<file path="src/rtl/button_conditioner.sv">
// Push-button conditioner: 2-flop synchronizer, debounce FSM, press/release/auto-repeat
// strobes and an 8-bit wrapping press counter. All outputs are registered.
module button_conditioner #(
  parameter int DEBOUNCE_CYCLES = 180000,
  parameter int REPEAT_DELAY    = 18000000,
  parameter int REPEAT_PERIOD   = 3600000
) (
  input  logic       clk,
  input  logic       reset,
  input  logic       btn_n,
  output logic       pressed,
  output logic       press_pulse,
  output logic       release_pulse,
  output logic       repeat_pulse,
  output logic [7:0] press_count
);

  localparam int RPT_MAX = (REPEAT_DELAY > REPEAT_PERIOD) ? REPEAT_DELAY : REPEAT_PERIOD;
  localparam int DB_W    = $clog2(DEBOUNCE_CYCLES) + 1;
  localparam int RP_W    = $clog2(RPT_MAX) + 1;
  localparam bit REPEAT_EN = (REPEAT_DELAY > 0);

  localparam logic [DB_W-1:0] DB_LAST     = DB_W'(DEBOUNCE_CYCLES - 1);
  localparam logic [RP_W-1:0] DELAY_LAST  = REPEAT_EN ? RP_W'(REPEAT_DELAY - 1) : '0;
  localparam logic [RP_W-1:0] PERIOD_LAST = RP_W'(REPEAT_PERIOD - 1);

  typedef enum logic [1:0] {
    RELEASED,
    PRESS_WAIT,
    PRESSED,
    RELEASE_WAIT
  } state_t;

  logic sync1, sync2, btn_s;

  state_t          state, state_nxt;
  logic [DB_W-1:0] db_cnt, db_cnt_nxt;
  logic [RP_W-1:0] rpt_cnt, rpt_cnt_nxt;
  logic            rpt_periodic, rpt_periodic_nxt;
  logic            pressed_nxt, press_pulse_nxt, release_pulse_nxt, repeat_pulse_nxt;
  logic [7:0]      press_count_nxt;

  // Synchronizer resets to the released (pulled-up) level so reset never looks like a press.
  always_ff @(posedge clk) begin
    if (reset) begin
      sync1 <= 1'b1;
      sync2 <= 1'b1;
    end else begin
      sync1 <= btn_n;
      sync2 <= sync1;
    end
  end

  assign btn_s = ~sync2;

  // NOTE: every value written below gets a default first, so no path can infer a latch.
  always_comb begin
    state_nxt         = state;
    db_cnt_nxt        = db_cnt;
    rpt_cnt_nxt       = rpt_cnt;
    rpt_periodic_nxt  = rpt_periodic;
    pressed_nxt       = pressed;
    press_pulse_nxt   = 1'b0;
    release_pulse_nxt = 1'b0;
    repeat_pulse_nxt  = 1'b0;
    press_count_nxt   = press_count;

    case (state)
      RELEASED: begin
        if (btn_s) begin
          state_nxt  = PRESS_WAIT;
          db_cnt_nxt = DB_W'(1);
        end
      end
      PRESS_WAIT: begin
        if (!btn_s) begin
          state_nxt = RELEASED;
        end else if (db_cnt == DB_LAST) begin
          state_nxt        = PRESSED;
          pressed_nxt      = 1'b1;
          press_pulse_nxt  = 1'b1;
          press_count_nxt  = press_count + 8'd1;
          rpt_cnt_nxt      = '0;
          rpt_periodic_nxt = 1'b0;
        end else begin
          db_cnt_nxt = db_cnt + 1'b1;
        end
      end
      PRESSED: begin
        if (!btn_s) begin
          state_nxt  = RELEASE_WAIT;
          db_cnt_nxt = DB_W'(1);
        end else if (REPEAT_EN) begin
          // First interval is the delay, every later one the period.
          if (rpt_cnt == (rpt_periodic ? PERIOD_LAST : DELAY_LAST)) begin
            repeat_pulse_nxt = 1'b1;
            rpt_cnt_nxt      = '0;
            rpt_periodic_nxt = 1'b1;
          end else begin
            rpt_cnt_nxt = rpt_cnt + 1'b1;
          end
        end
      end
      RELEASE_WAIT: begin
        // Repeat counter is left untouched here, so it resumes if the release was a bounce.
        if (btn_s) begin
          state_nxt = PRESSED;
        end else if (db_cnt == DB_LAST) begin
          state_nxt         = RELEASED;
          pressed_nxt       = 1'b0;
          release_pulse_nxt = 1'b1;
        end else begin
          db_cnt_nxt = db_cnt + 1'b1;
        end
      end
      default: state_nxt = RELEASED;
    endcase
  end

  // NOTE: sequential state uses non-blocking assignments so all registers update together.
  always_ff @(posedge clk) begin
    if (reset) begin
      state         <= RELEASED;
      db_cnt        <= '0;
      rpt_cnt       <= '0;
      rpt_periodic  <= 1'b0;
      pressed       <= 1'b0;
      press_pulse   <= 1'b0;
      release_pulse <= 1'b0;
      repeat_pulse  <= 1'b0;
      press_count   <= 8'd0;
    end else begin
      state         <= state_nxt;
      db_cnt        <= db_cnt_nxt;
      rpt_cnt       <= rpt_cnt_nxt;
      rpt_periodic  <= rpt_periodic_nxt;
      pressed       <= pressed_nxt;
      press_pulse   <= press_pulse_nxt;
      release_pulse <= release_pulse_nxt;
      repeat_pulse  <= repeat_pulse_nxt;
      press_count   <= press_count_nxt;
    end
  end

endmodule

</file>
<file path="config.mk">
export PLATFORM = asap7
export DESIGN_NAME = button_conditioner
export DESIGN_NICKNAME = d
export VERILOG_FILES = /design/src/rtl/button_conditioner.sv
export SDC_FILE = /design/constraint.sdc
export NUM_CORES = 1
export LEC_CHECK = 0
export BUFFER_PORTS_ARGS = -buffer_cell BUFx2_ASAP7_75t_R
export CAP_MARGIN = 10
export CORE_ASPECT_RATIO = 1.2
export CORE_MARGIN = 1
export CORE_UTILIZATION = 55
export CORNER = TC
export DETAILED_ROUTE_END_ITERATION = 10
export GPL_ROUTABILITY_DRIVEN = 0
export PLACE_DENSITY_LB_ADDON = 0.2
export SLEW_MARGIN = 20
export SYNTH_ARGS = -nofsm -noshare
export SYNTH_HDL_FRONTEND = slang
export SYNTH_SLANG_ARGS = --single-unit
</file>
<file path="constraint.sdc">
# times in ps, capacitances in fF
create_clock -name clk -period 700 [get_ports clk]
set_input_delay 140 -clock clk [delete_from_list [all_inputs] [get_ports clk]]
set_output_delay 140 -clock clk [all_outputs]
set_load 1 [all_outputs]
</file>
# Word level (Yosys, flattened, before mapping)
# Index checks and enable logic that the tools add are counted.
[totals] ff_bits=62 latch_bits=0 ram_bits=0 mem_bits_ro=0 output_inout_bits=12 word_cells=75 memories=0
[op_classes] add_sub_neg=3 multipliers=0 div_mod_pow=0 n_lt_le_gt_ge=0 n_eq_ne=15 shift=0 n_mux=30 n_bitwise=4 n_reduce_logical=12
[op_table] operator="two-way mux 26 bit" n=4
[op_table] operator="two-way mux 19 bit" n=5
[op_table] operator="one-hot mux 19 bit (4 select lines)" n=1
[op_table] operator="one-hot mux 26 bit (2 select lines)" n=1
[op_table] operator="adder 26 x 1 -> 26 bit, second input constant" n=1
[op_table] operator="== test 26 x 25 -> 1 bit" n=1
[op_table] operator="two-way mux 25 bit" n=1
[op_table] operator="adder 19 x 1 -> 19 bit, second input constant" n=1
[op_table] operator="== test 19 x 18 -> 1 bit, second input constant" n=1
[op_table] operator="inequality test 2 bit, second input constant" n=8
[op_table] operator="two-way mux 2 bit" n=6
[op_table] operator="AND reduction 4 bit" n=3
[op_table] operator="AND reduction 5 bit" n=2
[op_table] operator="two-way mux 1 bit" n=9
[op_table] operator="OR reduction 3 bit" n=3
[op_table] operator="adder 8 x 1 -> 8 bit, second input constant" n=1
[op_table] operator="one-hot mux 2 bit (4 select lines)" n=1
[op_table] operator="inequality test 3 bit, second input constant" n=2
[op_table] operator="== test 2 bit, second input constant" n=2
[op_table] operator="inverter 1 bit" n=4
[op_table] operator="one-hot mux 1 bit (2 select lines)" n=2
[op_table] operator="nonzero test 2 bit" n=2
[op_table] operator="AND reduction 3 bit" n=1
[op_table] operator="== test 2 x 1 -> 1 bit, second input constant" n=1
[op_table] operator="zero test 2 bit" n=1

# Depth between registers and ports, before layout
# Gate-level depths: netlist (run 1).
[logic_depth] ltp_word=5 mapped_depth=8 ltp_nobuf=6

# Worst setup path after synthesis (run 1)
# Ideal clock, no wire load.
[synth_path] path_type="reg-to-reg" startpoint="register rpt_cnt[0]" endpoint="register rpt_cnt[18]" arrival_time_ps=329.5 required_ps=683.2 setup_slack_ps=353.7 path_stages_with_launch=8 path_cell_list="DFFHQNx1 -> OR4x1 -> OR4x1 -> OR4x1 -> OR3x1 -> BUFx3 -> XOR2x2 -> AND2x2"
[synth_via] elab_chain_cells=4
[synth_lines] item="start, declared" line_no="38" rtl="logic [RP_W-1:0] rpt_cnt, rpt_cnt_nxt;"
[synth_lines] item="start signal, assigned" line_no="135" rtl="rpt_cnt <= rpt_cnt_nxt;"
[synth_lines] item="adder 26 x 1 -> 26 bit / == test 26 x 25 -> 1 bit (equally long branches)" line_no="100, 95"
[synth_lines] item="two-way mux 26 bit (*)" line_no="95" rtl="if (rpt_cnt == (rpt_periodic ? PERIOD_LAST : DELAY_LAST)) begin"
[synth_lines] item="two-way mux 26 bit (*)" line_no="90" rtl="if (!btn_s) begin"
[synth_lines] item="one-hot mux 26 bit (2 select lines) (*)" line_no="68" rtl="case (state)"
# Every way passes the cells marked *; elsewhere a longest branch is shown, timed or not. The select of a mux whose other input is x is not followed.
# A chain may end at the register's enable or synchronous reset.

# Worst setup path after layout (run 1)
[layout_path] startpoint="register db_cnt[3]" endpoint="register rpt_cnt[18]"
[layout_via] elab_chain_cells=3
[layout_lines] item="start, declared" line_no="37" rtl="logic [DB_W-1:0] db_cnt, db_cnt_nxt;"
[layout_lines] item="start signal, assigned" line_no="134" rtl="db_cnt <= db_cnt_nxt;"
[layout_lines] item="== test 19 x 18 -> 1 bit" line_no="78" rtl="end else if (db_cnt == DB_LAST) begin"
[layout_lines] item="inequality test 2 bit (no line)"
[layout_lines] item="AND reduction 4 bit (no line)"
# Every way passes these cells.

==> metrics.txt, run 1 <==
Core Rows=35; top cell type's share of synthesized area=between 40 and 50%; Starting Density=56.3%; commonest non-fill, non-tap cell in the layout=DFFHQNx1; CTS max path bufs=2; Via density=~6.6; CTS H-tree depth=3; Mapped Area=between 40 and 50 um^2; clock buffer count from CTS=9; gr usage total=6.91%; CTS Sinks=62; width of the die=roughly 10 um; antenna cell count=0; DR DRC count=0; power per cell area=4360 nW/um^2; RSZ-0062 raised after global routing=false; via count=2665; clock skew=roughly 6.2 ps; Worst slew margin=59.4%; Core ar.=roughly 76 um^2; min cycle time layout=408 ps; Max Cap Viol=0; HP Class=reg2reg; Hold Buf Count CTS=0; Root Driver=BUFx2; Ys Warns=1; most frequent cells in the layout=DFFHQNx1 (62), INVx1 (32), NAND2x1 (26), AND3x1 (24); register area share after synthesis=between 40% and 50%; Synth cell types=25; dpl hpwl=about 460 um; M2 WL=234 um; M3 wire length=between 300 and 400 um; Design Power=~0.20 mW; pre-CTS setup slack=297 ps; Worst VDD drop=approximately 1.6 mV; first-pass GRT wire length=~1100 um; largest cells by area after synthesis=DFFHQNx1 (43%), OR4x1 (5.5%), NAND2x1 (5.3%); Clk Latency, worst-skew pair=63 ps; Total Routed Length=~630 um; post-synthesis average cell area=0.134 um^2; post-synth net total=approximately 320; Crit path required time=between 700 and 800 ps; Initial DRT Pass Iterations=5; Layout area overhead=9.98%; DR WL M4=34 um; die height=between 10 and 15 um; Synth Instances=between 300 and 400; P_leak=~43 nW; Final Hold Fails=0; largest net degree at the start of global routing=26; vias in the first global route=roughly 2600; First DRT Iteration DRCs=between 50 and 60; critical path peak fanout=25; DRT antenna net count=0; register clock-pin slew on the reported worst setup and hold paths=around 34 ps; Fin Setup TNS=0 ps; Slew Limit Fails=0; Worst Tran Pin Value=between 100 and 150 ps; synthesized flop and latch total=62; number of port buffers=14; share of cells above drive strength 1=~29%; CTS resizes=0; total grt overflow=0; Setup Fix Bufs, Post-CTS=0; WHS=roughly 45 ps; largest area contributor in the netlist=DFFHQNx1; # IOs=15; final setup margin=between 200 and 300 ps; CP endpoint kind=flip-flop; Final Cycle Share=58.3%; # nets final=334; Worst EP arrival=between 400 and 500 ps; Avg WL per Cell=about 1.6 um; final setup vio count=0; Fmax=2450 MHz; Die ar.=about 120 um^2; critical path class=reg2reg; Critical Path Start Type=flip-flop; CTS tree=built; status=completed
synthesized netlist by cell type:
cell,instances
OA21x2,5
DFFHQNx1,62
AND4x1,1
OAI21x1,15
OR2x2,9
NOR2x1,9
AOI21x1,3
AND3x1,24
XOR2x2,14
AND3x2,1
OA211x2,8
OR5x1,16
BUFx6f,1
AO21x1,3
NAND2x1,26
OR4x1,23
BUFx3,5
OR3x1,23
XNOR2x2,8
INVx1,32
BUFx2,6
AO22x1,1
AOI211x1,1
NAND3x1,1
AND2x2,21
where the power goes:
| part | internal, mW | switching (mW) |
|---|---|---|
| sequential | 0.104 | 0.000510 |
| clock | 0.0567 | 0.0392 |
| combinational | 0.000850 | 0.00242 |
| total | 0.162 | 0.0422 |
registers in the layout (all words and copies together) (netlist names):
| name | cells |
|---|---|
| press_count | 8 |
| sync2 | 1 |
| rpt_cnt | 26 |
| db_cnt | 19 |
| press_pulse | 1 |
| rpt_periodic | 1 |
| repeat_pulse | 1 |
| release_pulse | 1 |
| pressed | 1 |
| sync1 | 1 |
| state | 2 |
cells by family (layout without fill, tap and decap cells):
kind of cell              after synthesis  after routing  share of synthesized area, %
and+or+nand+nor                       154            154                          33.8
DFF                                    62             62                          42.5
buffers and inverters                  44             62                          5.69
AOI/OAI and AO/OA                      36             36                          9.67
xor gates and xnor gates               22             22                          8.30
critical path, cell delays in order (launching register included):
cell	delay, ps
DFFHQNx1	67
OR5x1	75
OR5x1	56
OA21x2	60
OR3x1	67
XOR2x2	45
AND2x2	19
worst paths after layout:
kind,startpoint,endpoint,slack (ps),cells past startpoint
hold reg to reg,sync1,sync2,45,1
setup reg to reg,db_cnt[3],rpt_cnt[18],292,6
hold / removal,sync1,sync2,45,1
setup / recovery,db_cnt[3],rpt_cnt[18],292,6
metal layers:
layer  vias up  track usage [%]  part of all wire [%]
M1        1130                -                     -
M2        1422             13.3                    37
M3          92             15.3                    54
M4          21             2.54                   5.4
M5           0             2.40                   2.9
M6           0                0                     0
M7           -                0                     0
area by class of cell:
class / count / area (um^2)
clock buffer: 14 / 2.06
inverter: 32 / 1.40
tap: 70 / 2.04
timing repair buffer: 14 / 1.02
multi-input combinational: 212 / 22.0
fill: 392 / 28.8
sequential: 62 / 18.1
clock inverter: 2 / 0.146
per-stage QoR:
stage,instance area (um^2),utilization [%],std cells
finish,46.8,61.9,406
global route,46.8,61.9,406
CTS,46.8,61.9,406
detailed placement,44.6,59.0,390
global placement,44.6,59.0,390
floorplan,42.5,-,318
Note: power is estimated with default switching activity, not from simulation.
==> inputs of run 2 (changes only) <==
- clock period: 700 -> 327 ps (I/O delays scaled with it)
==> run 2 against run 1 <==
Against the previous run:
- the run now ends with setup timing unresolved
- largest cell class unchanged
- wire length rose by 20%
- critical endpoint is now db_cnt[15]
- sequential power increased by 110%
- first-iteration DRC count fell by 14%
- combinational power increased to 3.8 times the previous value
- sequential share of layout area is 5.4 points lower
- via count increased by 16%
==> metrics.txt, run 2 (same netlist as run 1, synthesis figures left out) <==
Worst Tran Pin Value=78.8 ps (-51.2 ps); number of port buffers=14 (unchanged); antenna cell count=0 (unchanged); CTS Sinks=62 (unchanged); # nets final=409 (+22%); P_leak=60.4 nW (+39%); Fmax=2990 MHz (+22%); Crit path required time=377 ps (-374 ps); critical path class=reg2reg; reg2reg path depth=7 (+1); CTS H-tree depth=3 (unchanged); Max Cap Viol=0 (unchanged); width of the die=10.0 um (unchanged); hold path startpoint=btn_n; via count=3089 (+16%); Worst EP arrival=384 ps (-75 ps); register clock-pin slew on the reported worst setup and hold paths=35 ps (about the same); die height=11.6 um (unchanged); max reg flops=26 (unchanged); Clk Latency, worst-skew pair=63 ps (about the same); Hold Buf Count CTS=0 (unchanged); Layout Cell Area excl Fill=54.4 um^2 (+16%); final setup margin=-6.92 ps (-299 ps); first-pass GRT wire length=1240 um (+18%); DR DRC count=0 (unchanged); Placed Cells=447 (+15%); Starting Density=56.3% (unchanged); gr usage total=8.30% (+1.4 points); pre-CTS setup slack=-17.8 ps (-315 ps); Biggest register=rpt_cnt; Layout area overhead=27.9%; Die ar.=117 um^2 (unchanged); biggest regs=rpt_cnt x26, db_cnt x19, press_count x8; Critical Path Start Type=flip-flop; Core ar.=75.5 um^2 (unchanged); failing checks=setup timing; # IOs=15 (unchanged); Via density=6.42 (-2.2%); Final Hold Fails=0 (unchanged); clock buffer count from CTS=9 (unchanged); Worst R2R Start=db_cnt[4]; grt M4 use=2.04% (-0.49 points); Avg WL per Cell=1.58 um (+1.5%); DRT antenna net count=0 (unchanged); GR peak layer=M3; total grt overflow=0 (unchanged); vias in the first global route=2946 (+14%); Layout Utilization=72.0% (+10 points); CP endpoint kind=flip-flop; share of cells above drive strength 1=42.3% (+14 points); hold path endpoint=sync1; dpl hpwl=523 um (+15%); Total Routed Length=759 um (+20%); Root Driver=BUFx2; Slew Limit Fails=0 (unchanged); First DRT Iteration DRCs=50 (-14%); M3 GRT Util=18.0% (+2.7 points); CTS tree=built; Core Rows=35 (unchanged); min cycle time layout=334 ps (-74.2 ps); power per cell area=8650 nW/um^2 (+98%); Design Power=0.471 mW (+130%); dpl cell area=49.7 um^2 (+12%); HP Class=in2reg; worst r2r dst=db_cnt[15]; R2R Setup Slk=-7 ps (-299 ps); clock skew=5.89 ps (-0.273 ps); RSZ-0062 raised after global routing=true; commonest non-fill, non-tap cell in the layout=BUFx3; GR Layer Usage M2=16.6% (+3.4 points); Initial DRT Pass Iterations=4 (-1); Layout Cells excl Fill=481 (+18%); CTS max path bufs=2 (unchanged); largest net degree at the start of global routing=14 (-46%); Final Cycle Share=102% (+44 points); final setup vio count=10 (+10); most frequent cells in the layout=BUFx3 (66), DFFHQNx1 (62), INVx1 (32), NAND2x1 (26); Worst VDD drop=3.41 mV (+110%); worst hold path cell count=2 (+1); status=finished with violations; critical path peak fanout=6 (-76%); Worst slew margin=75.4% (+16 points)
-- run 2: changes by cell type in the layout (fill, tap and decap cells not counted), moves of 3 or more --
cell	before	now
BUFx3	0	66
AND2x2	21	18
AND2x4	0	3
BUFx6f	0	8
-- run 2: power breakdown --
part / switching, mW / internal (mW) / leakage, nW
Sequential: 0.000351 / 0.223 / 13.6
Clock: 0.0870 / 0.148 / 3.52
Combinational: 0.00714 / 0.00529 / 43.3
Total: 0.0944 / 0.376 / 60.4
-- run 2: layer usage --
metal,routed length (um),up-vias,share of wire (%)
M1,-,1282,-
M2,284,1660,37
M3,409,119,54
M4,42,28,5.5
M5,23,0,3.0
M6,0,0,0
M7,0,-,0
-- run 2: cell type report --
class                      instances  area [um^2]
multi-input combinational        213         22.4
sequential                        62         18.1
clock inverter                     1       0.0729
clock buffer                      15         2.45
timing repair buffer              88         7.96
tap                               70         2.04
fill                             371         21.1
inverter                          32         1.40
-- run 2: timing repair --
| action | 4_1_cts | 5_1_grt |
|---|---|---|
| cloned | 2 | 0 |
| setup buffers | 9 | 7 |
| hold endpoints to repair | 0 | 0 |
| gates resized for setup | 6 | 5 |
| setup endpoints to repair | 29 | 38 |
| pin swaps | 22 | 30 |
-- run 2: critical path, stage by stage (launching register included) --
cell,delay (ps)
DFFHQNx1,58
OR5x1,53
BUFx3,22
OR5x1,55
OR4x1,54
OR3x1,37
NAND2x1,13
AND3x2,28
-- run 2: per-stage QoR --
step / hold WS (ps) / setup TNS [ps]
after floorplan: 45.7 / -190
after global placement: 46.1 / -122
after detailed placement: 46.3 / -189
after CTS: 16.7 / -71.8
after global routing: 12.6 / -204
final: 19.4 / -29.9
-- run 2: how the worst max path moves through the flow --
stage	start	endpoint	slack (ps)	depth (start not counted)
floorplan	rpt_cnt[0]	rpt_cnt[18]	-18	7
global placement	db_cnt[4]	db_cnt[15]	-14	7
detailed placement	db_cnt[4]	db_cnt[15]	-18	7
CTS	db_cnt[4]	db_cnt[15]	-10	7
global route	db_cnt[4]	db_cnt[15]	-17	7
finish	db_cnt[4]	db_cnt[15]	-7	7
==> inputs of run 3 (changes only) <==
- CORE_UTILIZATION: 55 -> 35
==> run 3 against run 2 <==
Against the previous run:
- the run still ends with setup timing unresolved
- clock power fell by 17%
- non-clock buffer count is 6 lower
- design area decreased by 1.7%
- die area grew 46%
- cell count up 2.7%
- clock skew is 1.9 ps lower
- sequential power barely moved
- critical endpoint is now rpt_cnt[16]
- largest cell class unchanged
==> metrics.txt, run 3 (same netlist as run 1, synthesis figures left out) <==
status=finished with violations; failing checks=setup timing; CTS H-tree depth=3 (unchanged); final setup margin=-2.88 ps (+4.04 ps); fillers=608 (+64%); via count=2985 (-3.4%); first-pass GRT wire length=1300 um (+4.3%); P_leak=57.4 nW (-5.0%); Fmax=3030 MHz (+1.2%); DR WL M4=37 um (-12%); clock buffer count from CTS=9 (unchanged); Final Hold Fails=0 (unchanged); register clock-pin slew on the reported worst setup and hold paths=22 ps (-13 ps); critical path peak fanout=6 (unchanged); Total Routed Length=770 um (+1.4%); gr usage total=5.92% (-2.4 points); CTS max path bufs=2 (unchanged); total grt overflow=0 (unchanged); M2 WL=315 um (+11%); DR DRC count=0 (unchanged); Hold Buf Count CTS=0 (unchanged); Starting Density=35.8% (-20 points); max reg flops=26 (unchanged); vias in the first global route=2879 (-2.3%); pre-CTS setup slack=-19.8 ps (-1.91 ps); M3 wire length=398 um (-2.7%); biggest regs=rpt_cnt x26, db_cnt x19, press_count x8; Core ar.=119 um^2 (+57%); Via density=6.04 (-5.9%); RSZ-0062 raised after global routing=true; DRT antenna net count=0 (unchanged); clock skew=3.95 ps (-1.95 ps); # IOs=15 (unchanged); most frequent cells in the layout=BUFx3 (66), DFFHQNx1 (62), INVx1 (32), NAND2x1 (26), AND3x1 (24); Root Driver=BUFx4; power per cell area=8060 nW/um^2 (-6.9%); number of port buffers=14 (unchanged); Layout area overhead=25.8%; Critical Path Start Type=flip-flop; WHS=24.2 ps (+4.77 ps); Clk Latency, worst-skew pair=62 ps (about the same); CP endpoint kind=flip-flop; Max Cap Viol=0 (unchanged); Layout Cell Area excl Fill=53.5 um^2 (-1.7%); Crit path required time=385 ps (+8 ps); HP Class=in2reg; Final Cycle Share=101% (-1.2 points); width of the die=12.1 um (+20%); Die ar.=170 um^2 (+46%); share of cells above drive strength 1=41.4% (-0.96 points); dpl hpwl=540 um (+3.2%); First DRT Iteration DRCs=54 (+8.0%); Core Rows=44 (+26%); dpl cell area=49.8 um^2 (+0.23%); die height=14.1 um (+21%); # nets final=404 (-1.2%); largest net degree at the start of global routing=14 (unchanged); CTS Sinks=62 (unchanged); antenna cell count=0 (unchanged); commonest non-fill, non-tap cell in the layout=BUFx3; critical path class=reg2reg; Slew Limit Fails=0 (unchanged); CTS tree=built; final setup vio count=3 (-7); Worst slew margin=77.6% (+2.3 points); Biggest register=rpt_cnt; Fin Setup TNS=-6.69 ps (+23.2 ps); Worst VDD drop=4.22 mV (+24%); Worst EP arrival=388 ps (+4 ps); Worst Tran Pin Value=71.5 ps (-7.23 ps); Initial DRT Pass Iterations=2 (-2); min cycle time layout=330 ps (-4.04 ps); Avg WL per Cell=1.56 um (-1.2%)
run 3: changes by cell type in the layout (fill, tap and decap cells not counted), sizes merged:
cell / previous run / this run
INV: 33 / 35
BUF: 103 / 95
OA21: 6 / 7
run 3: area by class of cell:
| class | count | area, um^2 | share of cell area (%) |
|---|---|---|---|
| Multi-Input combinational cell | 214 | 22.3 | 41.7 |
| Clock buffer | 13 | 1.79 | 3.35 |
| Timing Repair Buffer | 82 | 7.09 | 13.2 |
| Clock inverter | 3 | 0.248 | 0.463 |
| Inverter | 32 | 1.40 | 2.62 |
| Tap cell | 88 | 2.57 | 4.80 |
| Sequential cell | 62 | 18.1 | 33.8 |
run 3: power by group:
| part | internal, mW | leakage, nW | switching (mW) |
|---|---|---|---|
| clock network | 0.108 | 2.65 | 0.0880 |
| logic | 0.00434 | 41.1 | 0.00661 |
| registers | 0.224 | 13.6 | 0.000535 |
run 3: final timing paths:
check	end	depth (start not counted)	from	slack (ps)
setup / recovery	rpt_cnt[16]	8	db_cnt[10]	-3
hold / removal	sync1	2	btn_n	24
setup reg to reg	rpt_cnt[16]	8	db_cnt[10]	-3
hold reg to reg	sync2	1	sync1	46
run 3: what timing repair did:
item,CTS,global route
cloned,2,0
resized for setup,2,1
pin swaps,18,13
endpoints found under the setup margin,25,32
setup buffers,6,9
run 3: routing by layer:
layer  vias up  share of wire (%)  track usage [%]
M7           -                  0                0
M5           0                2.3             2.30
M2        1601                 41             12.7
M4          20                4.8             1.67
M3          90                 52             12.1
M1        1274                  -                -
M6           0                  0                0
run 3: worst max-delay path: stages (launching register included):
cell	delay, ps
DFFHQNx1	55
OR5x1	53
OR4x1	48
BUFx3	27
OR5x1	45
NOR2x1	19
NOR2x1	22
BUFx3	33
AND2x2	21
run 3: stage by stage:
| step | cells | total power, mW | util (%) |
|---|---|---|---|
| final | 494 | 0.431 | 45.1 |
| after global routing | 494 | 0.442 | 45.1 |
| after CTS | 485 | 0.434 | 44.4 |
| after detailed placement | 461 | 0.244 | 42.0 |
| after global placement | 461 | 0.244 | 42.0 |
| after floorplan | 318 | 0.241 | - |
